===== src/rtl/flash_read_ctrl.sv =====
`default_nettype none
// +--------------------------------------------------------------------------+
// | Module      : flash_read_ctrl                                            |
// | Description : SPI master for bulk reads from a P25Q32U-class flash.      |
// |               Sends READ (0x03) plus a 24-bit address, then streams the  |
// |               received bytes out over a valid/ready interface.           |
// | Revision    : 1.0 - initial release                                      |
// +--------------------------------------------------------------------------+
module flash_read_ctrl #(
   parameter int LENGTH_BIT_WIDTH = 16,
   parameter int CS_HIGH_CYCLES   = 4
) (
   input  logic                        clk,
   input  logic                        rst,
   input  logic                        start,
   input  logic [23:0]                 address,
   input  logic [LENGTH_BIT_WIDTH-1:0] length,
   output logic                        busy,
   output logic                        done,
   output logic [7:0]                  out_data,
   output logic                        out_valid,
   input  logic                        out_ready,
   output logic                        flash_clk,
   output logic                        flash_mosi,
   output logic                        flash_cs_n,
   input  logic                        flash_miso
);

   localparam logic [7:0] c_read_cmd = 8'h03;
   localparam int c_cnt_w = (CS_HIGH_CYCLES < 1) ? 1 : $clog2(CS_HIGH_CYCLES + 1);
   localparam logic [c_cnt_w-1:0]          c_cs_reload = c_cnt_w'(CS_HIGH_CYCLES);
   localparam logic [c_cnt_w-1:0]          c_cnt_one   = c_cnt_w'(1);
   localparam logic [LENGTH_BIT_WIDTH-1:0] c_len_one   = LENGTH_BIT_WIDTH'(1);

   typedef enum logic [2:0] {
      S_IDLE     = 3'd0,
      S_DESELECT = 3'd1,
      S_COMMAND  = 3'd2,
      S_ADDRESS  = 3'd3,
      S_DATA     = 3'd4,
      S_STALL    = 3'd5,
      S_FINISH   = 3'd6
   } state_t;

   state_t                      state_q,    state_d;
   logic [31:0]                 tx_q,       tx_d;        // command+address, MSB drives mosi
   logic [7:0]                  rx_q,       rx_d;        // incoming byte shift register
   logic [4:0]                  bit_cnt_q,  bit_cnt_d;
   logic [LENGTH_BIT_WIDTH-1:0] byte_rem_q, byte_rem_d;  // bytes still to receive
   logic [c_cnt_w-1:0]          cs_cnt_q,   cs_cnt_d;    // deselect cycles still owed
   logic                        busy_q,     busy_d;
   logic                        done_q,     done_d;
   logic [7:0]                  out_data_q, out_data_d;
   logic                        out_valid_q, out_valid_d;
   logic                        fclk_q,     fclk_d;
   logic                        cs_n_q,     cs_n_d;
   logic [7:0]                  w_rx_next;

   assign w_rx_next = {rx_q[6:0], flash_miso};

   // State and output registers; reset aborts any job and restarts the deselect window.
   always_ff @(posedge clk) begin
      if (rst) begin
         state_q     <= S_IDLE;
         tx_q        <= '0;
         rx_q        <= '0;
         bit_cnt_q   <= '0;
         byte_rem_q  <= '0;
         cs_cnt_q    <= c_cs_reload;
         busy_q      <= 1'b0;
         done_q      <= 1'b0;
         out_data_q  <= '0;
         out_valid_q <= 1'b0;
         fclk_q      <= 1'b0;
         cs_n_q      <= 1'b1;
      end else begin
         state_q     <= state_d;
         tx_q        <= tx_d;
         rx_q        <= rx_d;
         bit_cnt_q   <= bit_cnt_d;
         byte_rem_q  <= byte_rem_d;
         cs_cnt_q    <= cs_cnt_d;
         busy_q      <= busy_d;
         done_q      <= done_d;
         out_data_q  <= out_data_d;
         out_valid_q <= out_valid_d;
         fclk_q      <= fclk_d;
         cs_n_q      <= cs_n_d;
      end
   end

   // Next-state logic: each bit is a low half (mosi set up) then a high half (miso sampled at its end).
   always_comb begin
      state_d     = state_q;
      tx_d        = tx_q;
      rx_d        = rx_q;
      bit_cnt_d   = bit_cnt_q;
      byte_rem_d  = byte_rem_q;
      busy_d      = busy_q;
      done_d      = 1'b0;
      out_data_d  = out_data_q;
      out_valid_d = out_valid_q & ~out_ready;
      fclk_d      = fclk_q;
      cs_n_d      = cs_n_q;
      // The deselect counter only runs down while chip select is high.
      if (cs_n_q) begin
         cs_cnt_d = (cs_cnt_q != '0) ? cs_cnt_q - c_cnt_one : '0;
      end else begin
         cs_cnt_d = c_cs_reload;
      end

      case (state_q)
         S_IDLE: begin
            if (start && !busy_q && (cs_cnt_q == '0)) begin
               if (length == '0) begin
                  done_d = 1'b1;
               end else begin
                  tx_d       = {c_read_cmd, address};
                  byte_rem_d = length;
                  bit_cnt_d  = '0;
                  busy_d     = 1'b1;
                  cs_n_d     = 1'b0;
                  fclk_d     = 1'b0;
                  state_d    = S_COMMAND;
               end
            end
         end

         S_COMMAND, S_ADDRESS: begin
            if (!fclk_q) begin
               fclk_d = 1'b1;
            end else begin
               fclk_d    = 1'b0;
               tx_d      = {tx_q[30:0], 1'b0};
               bit_cnt_d = bit_cnt_q + 5'd1;
               if ((state_q == S_COMMAND) && (bit_cnt_q == 5'd7)) begin
                  state_d = S_ADDRESS;
               end else if ((state_q == S_ADDRESS) && (bit_cnt_q == 5'd31)) begin
                  state_d = S_DATA;
               end
            end
         end

         S_DATA: begin
            if (!fclk_q) begin
               fclk_d = 1'b1;
            end else begin
               fclk_d    = 1'b0;
               rx_d      = w_rx_next;
               bit_cnt_d = bit_cnt_q + 5'd1;
               if (bit_cnt_q[2:0] == 3'd7) begin
                  byte_rem_d = byte_rem_q - c_len_one;
                  if (byte_rem_q == c_len_one) begin
                     cs_n_d = 1'b1;
                  end
                  if (!out_valid_q || out_ready) begin
                     out_data_d  = w_rx_next;
                     out_valid_d = 1'b1;
                     state_d     = (byte_rem_q == c_len_one) ? S_FINISH : S_DATA;
                  end else begin
                     // Holding register still occupied: park with flash_clk low.
                     state_d = S_STALL;
                  end
               end
            end
         end

         S_STALL: begin
            if (out_ready) begin
               out_data_d  = rx_q;
               out_valid_d = 1'b1;
               state_d     = (byte_rem_q == '0) ? S_FINISH : S_DATA;
            end
         end

         S_FINISH: begin
            if (out_valid_q && out_ready) begin
               done_d = 1'b1;
               if (cs_cnt_d == '0) begin
                  busy_d  = 1'b0;
                  state_d = S_IDLE;
               end else begin
                  state_d = S_DESELECT;
               end
            end
         end

         S_DESELECT: begin
            // busy is the acceptance gate, so it is held until the flash has been deselected long enough.
            if (cs_cnt_d == '0) begin
               busy_d  = 1'b0;
               state_d = S_IDLE;
            end
         end

         default: begin
            state_d = S_IDLE;
         end
      endcase
   end

   assign busy       = busy_q;
   assign done       = done_q;
   assign out_data   = out_data_q;
   assign out_valid  = out_valid_q;
   assign flash_clk  = fclk_q;
   assign flash_mosi = tx_q[31];
   assign flash_cs_n = cs_n_q;

endmodule
`default_nettype wire


===== config.mk =====
export PLATFORM = ihp-sg13g2
export DESIGN_NAME = flash_read_ctrl
export DESIGN_NICKNAME = d
export VERILOG_FILES = /design/src/rtl/flash_read_ctrl.sv
export SDC_FILE = /design/constraint.sdc
export NUM_CORES = 1
export LEC_CHECK = 0
export BUFFER_PORTS_ARGS = -buffer_cell sg13g2_buf_2
export CORE_UTILIZATION = 50
export CTS_CLUSTER_DIAMETER = 150
export DETAILED_ROUTE_END_ITERATION = 16
export GPL_TIMING_DRIVEN = 0
export PLACE_DENSITY = 0.8
export REMOVE_ABC_BUFFERS = 1
export SETUP_SLACK_MARGIN = 0.02
export SLEW_MARGIN = 30
export SYNTH_ARGS = -nofsm -noshare
export SYNTH_HDL_FRONTEND = slang
export SYNTH_SLANG_ARGS = --single-unit

===== constraint.sdc =====
create_clock -name clk -period 1.2 [get_ports clk]
set_clock_uncertainty 0.1 [all_clocks]
set_input_delay 0.18 -clock clk [delete_from_list [all_inputs] [get_ports clk]]
set_output_delay 0.18 -clock clk [all_outputs]
set_load 0.02 [all_outputs]

* After elaboration in Yosys (flattened, before gate mapping)
Index checks and enable logic that the tools add are counted.
** Storage, ports and cells
- Register bits :: 80
- Output and inout port bits :: 14
** Cells by class
- $add $sub $neg :: 3
- Equality and inequality tests :: 22
- Muxes and demuxes :: 57
- Bitwise logic cells :: 2
- Reduce and logical (&&, ||, !) cells :: 30
** Operators with widths (number)
- $mux W32 :: 3
- $mux W16 :: 4
- $pmux W32 S2 :: 1
- $mux W3 :: 12
- $logic_not A16 Y1 :: 2
- $mux W8 :: 4
- $pmux W16 S2 :: 1
- $ne A2 B2 Y1 const B :: 10
- $mux W1 :: 18
- $pmux W3 S6 :: 1
- $eq A16 B1 Y1 const B :: 1
- $pmux W8 S2 :: 1
- $sub A16 B1 Y16 const B :: 1
- $mux W5 :: 3
- $eq A3 B3 Y1 const B :: 4
- $reduce_and A4 Y1 :: 3
- $pmux W5 S2 :: 1
- $reduce_and A5 Y1 :: 2
- $logic_not A3 Y1 :: 3
- $reduce_and A9 Y1 :: 1
- $pmux W1 S2 :: 4
- $reduce_bool A2 Y1 :: 4
- $eq A3 B2 Y1 const B :: 2
- $mux W2 :: 3
- 19 further kinds :: 25

* Depth between registers and ports, before layout
- Word-level depth :: 7
- Gate-level depth with buffers :: 9

* Least setup slack after synthesis
Ideal clock, no wire load.
- Path kind :: register -> register
- Start point :: reg fclk_q (netlist: flash_clk)
- End point :: reg byte_rem_q[7]
- Arrival :: 1.009 ns
- Path slack :: -0.047 ns
- Cell stages (with the launch flop) :: 8
- Path buffers :: 2
- Clock period less this slack :: 1.247 ns
- Cells stage by stage :: dfrbpq_1 -> buf_8 -> and4_1 -> and2_1 -> a21o_2 -> buf_8 -> nand3_1 -> a221oi_1
** On the way
- Longest elaborated chain between the ends :: 2
** Ends and longest elaborated chain
- start, declared :: RTL line 55 : logic fclk_q, fclk_d;
- start signal, assigned :: RTL line 87 : fclk_q <= fclk_d;
- $ne A2 B2 Y1 (no source line)
- $reduce_and A5 Y1 (no source line)
- end signal, assigned :: RTL line 81 : byte_rem_q <= byte_rem_d;
- end, declared :: RTL line 49 : logic [LENGTH_BIT_WIDTH-1:0] byte_rem_q, byte_rem_d;
No other way between the ends.
A chain may end at the register's enable or synchronous reset.

* Worst setup path in the final report
- Start point :: reg state_q[2]
- End point :: reg byte_rem_q[8]
** On the way
- Longest elaborated chain between the ends :: 3
- Elaborated cells on any way between the ends :: 9
- Those cells by class :: 5 x eq/ne; 1 x mux; 3 x reduce/logical
** Ends and longest elaborated chain
- start, declared :: RTL line 45 : state_t state_q, state_d;
- start signal, assigned :: RTL line 77 : state_q <= state_d;
- $eq A3 B3 Y1 or $logic_not A3 Y1 (tied branches) :: RTL line 112 : case (state_q)
- $ne A2 B2 Y1 (no source line) or $reduce_bool A2 Y1 (tied branches)
- $reduce_and A5 Y1 (no source line)
Parallel ways exist; a longest one is shown, timed or not.

==> reports/summary.txt <==
outcome = complete, but fails checks
failing checks = fanout limit, setup timing
Synth cell types = 37
Cell Count Post-Placement = 704
dpl cell area = 10100 sq um
Well Taps = 0
capture point of the worst path = byte_rem_q[8]$_SDFFE_PP0P_
Vias/cell = 6.64
post-route DRC violation count = 0
Least-Margin Pin Slew = 390 ps
unrepaired setup endpoints after global routing = yes
reg-to-reg critical path startpoint = state_q[2]$_SDFFE_PP0P_
vias in the first global route = 4827
clock buffer depth = 2
required time of the critical path = 1320 ps
leakage = 455 nW
commonest non-fill, non-tap cells in the layout = tiehi, buf_2, dfrbpq_1, buf_1, o21ai_1
leading area contributor after synthesis = dfrbpq_1
Metal3 Wirelength = 9090 microns
DIE AREA = 29200 sq um
Area growth syn-to-layout = 33.4%
f_max = 698 MHz
final setup margin = -233 ps
IO buf count = 58
Synth Instances = 552
Critical Path Sink Type = flip-flop
antenna viol nets, final = 0
die span in x = 171 microns
clock buffer count from CTS = 17
fillers = 775
Worst setup SP type = flip-flop
Gate power share = 0.342
Switching Share = 0.284
Rows = 35
gr usage total = 0.0964
clock input transition at the sequential cells of the worst setup and hold paths = 40 ps
Area contributors post-synth = dfrbpq_1, mux2_1, o21ai_1
first-pass GRT wire length = 31900 microns
max-fanout violation count = 1
uppermost layer routed = Metal5
Design Area, Final = 12300 sq um
Worst Setup SP = state_q[2]$_SDFFE_PP0P_
min Tclk post-route = 1430 ps
fin util = 0.688
Metal4 WL post-DR = 1900 microns
Power Dens Cells = 753 nW/um^2
Yosys top cell area share = 0.424
Routability Congestion = 0.488
gr ovfl total = 0
final setup vio count = 74
CP max FO = 6
worst-case reg-to-reg path depth = 11
dpl hpwl = 14400 microns
Switching Power = 2.63 mW
most frequently used flop master after synthesis = dfrbpq_1
r2r setup slk = -230 ps
layout net count = 842
clk sink count = 80
Clk pwr share = 0.190
drt initial violations = 468
die height = 171 microns
fin. max-slew vios = 0
yosys warns = 1
drt pass-1 iters = 5
critical path class = reg2reg
most common cell after layout, fill and taps aside = tiehi
Routed WL per cell = 29.3 microns
DP Worst Slack = -956 ps
Core ar. = 17900 sq um
Synth Cell Area = 9230 sq um
WHS = 25.4 ps
worst reg2reg path endpoint = byte_rem_q[8]$_SDFFE_PP0P_
wire length on Metal2 = 12300 microns
Critical Path AT = 1550 ps
CTS tree = done
H-Tree Depth = 4
final hold vios = 0
ant diodes = 0
worst rel slew slack = 0.844
antenna violations before repair = 0
sequential area share after synthesis = 0.424
non-filler instance count after layout = 795
initial core utilization = 0.516
worst hold path class = in2reg
Internal Power = 6.64 mW
io pins = 59
largest net degree at the start of global routing = 17
share of cells above drive strength 1 = 0.356
via count = 5282
Worst-Skew Late Latency = 340 ps
synthesized area per cell = 16.7 sq um
Worst VDD drop = 0.0137 V
maximum capacitance violations = 0
FF+latch count, synth = 80
Final Cycle Share = 1.19
clk root buf = buf_4
final wirelength = 23300 microns
sequential share of power = 0.468
power by group through the flow:
stage | Clock, mW | Sequential, mW | Combinational (mW)
floorplan | 0 | 4.38 | 1.42
global placement | 0 | 4.43 | 1.82
detailed placement | 0 | 4.32 | 2.16
CTS | 1.76 | 4.31 | 2.60
global route | 1.89 | 4.36 | 3.39
finish | 1.76 | 4.34 | 3.17
registers in the layout, summed over array words and instances (netlist names):
signal and flops:
bit_cnt_q 5, busy 1, byte_rem_q 16, cs_cnt_q 3, done 1, flash_clk 1, flash_cs_n 1, out_data 8
out_valid 1, rx_q 8, state_q 3, tx_q 32
final cells by class:
cell class	count	area, sq um	share of cell area
multi-input cells	408	4920	0.399
flip-flops and latches	80	3930	0.319
repair buffers	197	2410	0.195
tie cells	80	581	0.0471
clock buffers	17	392	0.0318
inverters	13	85.3	0.00692
critical path: stages (launching register included):
cell and delay [ps]:
dfrbpq_2 210, buf_8 90, buf_16 70, inv_8 20, buf_2 70, buf_8 90
buf_16 80, buf_1 100, nor3_1 150, a22oi_1 110, nor4_1 140, a21o_1 100
worst min-delay path by stage:
| stage | depth (start not counted) | to | slack [ps] | from |
|---|---|---|---|---|
| 3_5_place_dp | 2 | tx_q[29]$_SDFFE_PP0P_ | 170 | tx_q[28]$_SDFFE_PP0P_ |
| 6_report | 3 | byte_rem_q[7]$_SDFFE_PP0P_ | 30 | length[7] |
| 3_3_place_gp | 2 | tx_q[29]$_SDFFE_PP0P_ | 170 | tx_q[28]$_SDFFE_PP0P_ |
| 2_1_floorplan | 1 | bit_cnt_q[0]$_SDFFE_PP0P_ | 130 | rst |
| 4_1_cts | 3 | byte_rem_q[7]$_SDFFE_PP0P_ | 7 | length[7] |
| 5_1_grt | 3 | byte_rem_q[7]$_SDFFE_PP0P_ | 9 | length[7] |
cells in the mapped netlist (7+ instances only):
| master | instances |
|---|---|
| a21oi_1 | 51 |
| a21oi_2 | 21 |
| a221oi_1 | 9 |
| a22oi_1 | 8 |
| buf_1 | 18 |
| buf_2 | 9 |
| buf_4 | 8 |
| buf_8 | 13 |
| dfrbpq_1 | 80 |
| inv_1 | 11 |
| mux2_1 | 39 |
| nand2_1 | 48 |
| nand3_1 | 23 |
| nand4_1 | 7 |
| nor2_1 | 16 |
| nor3_1 | 41 |
| nor3_2 | 23 |
| nor4_1 | 10 |
| o21ai_1 | 54 |
| or4_1 | 7 |
kinds of logic (layout without fill, tap and decap cells):
family,Yosys count,count (layout),share of synthesized area
flops,80,80,0.424
buf+inv,63,227,0.0867
mux,39,39,0.0766
simple gates,221,221,0.245
compound gates,148,148,0.167
other cells,1,80,0.000786
metrics by stage:
| stage | setup TNS, ps | total power, mW |
|---|---|---|
| after floorplan | -78210 | 5.80 |
| after global placement | -133840 | 6.25 |
| after detailed placement | -44300 | 6.48 |
| after CTS | -7720 | 8.67 |
| after global routing | -15260 | 9.64 |
| final | -11470 | 9.27 |
metal layers:
metal   global-route usage  up-vias
Metal5                   0        -
Metal2               0.258     2484
Metal1                   -     2481
Metal3               0.138      315
Metal4             0.00359        2
timing repair:
item                                    CTS  global route
endpoints found under the setup margin   77            76
gates cloned                              0             0
hold buffers                              5             0
resized for setup                       112            99
hold endpoints to repair                  5             0
setup buffers                            40            40
pin swaps                                54            82
No activity file was read; power rests on OpenSTA's default activity.
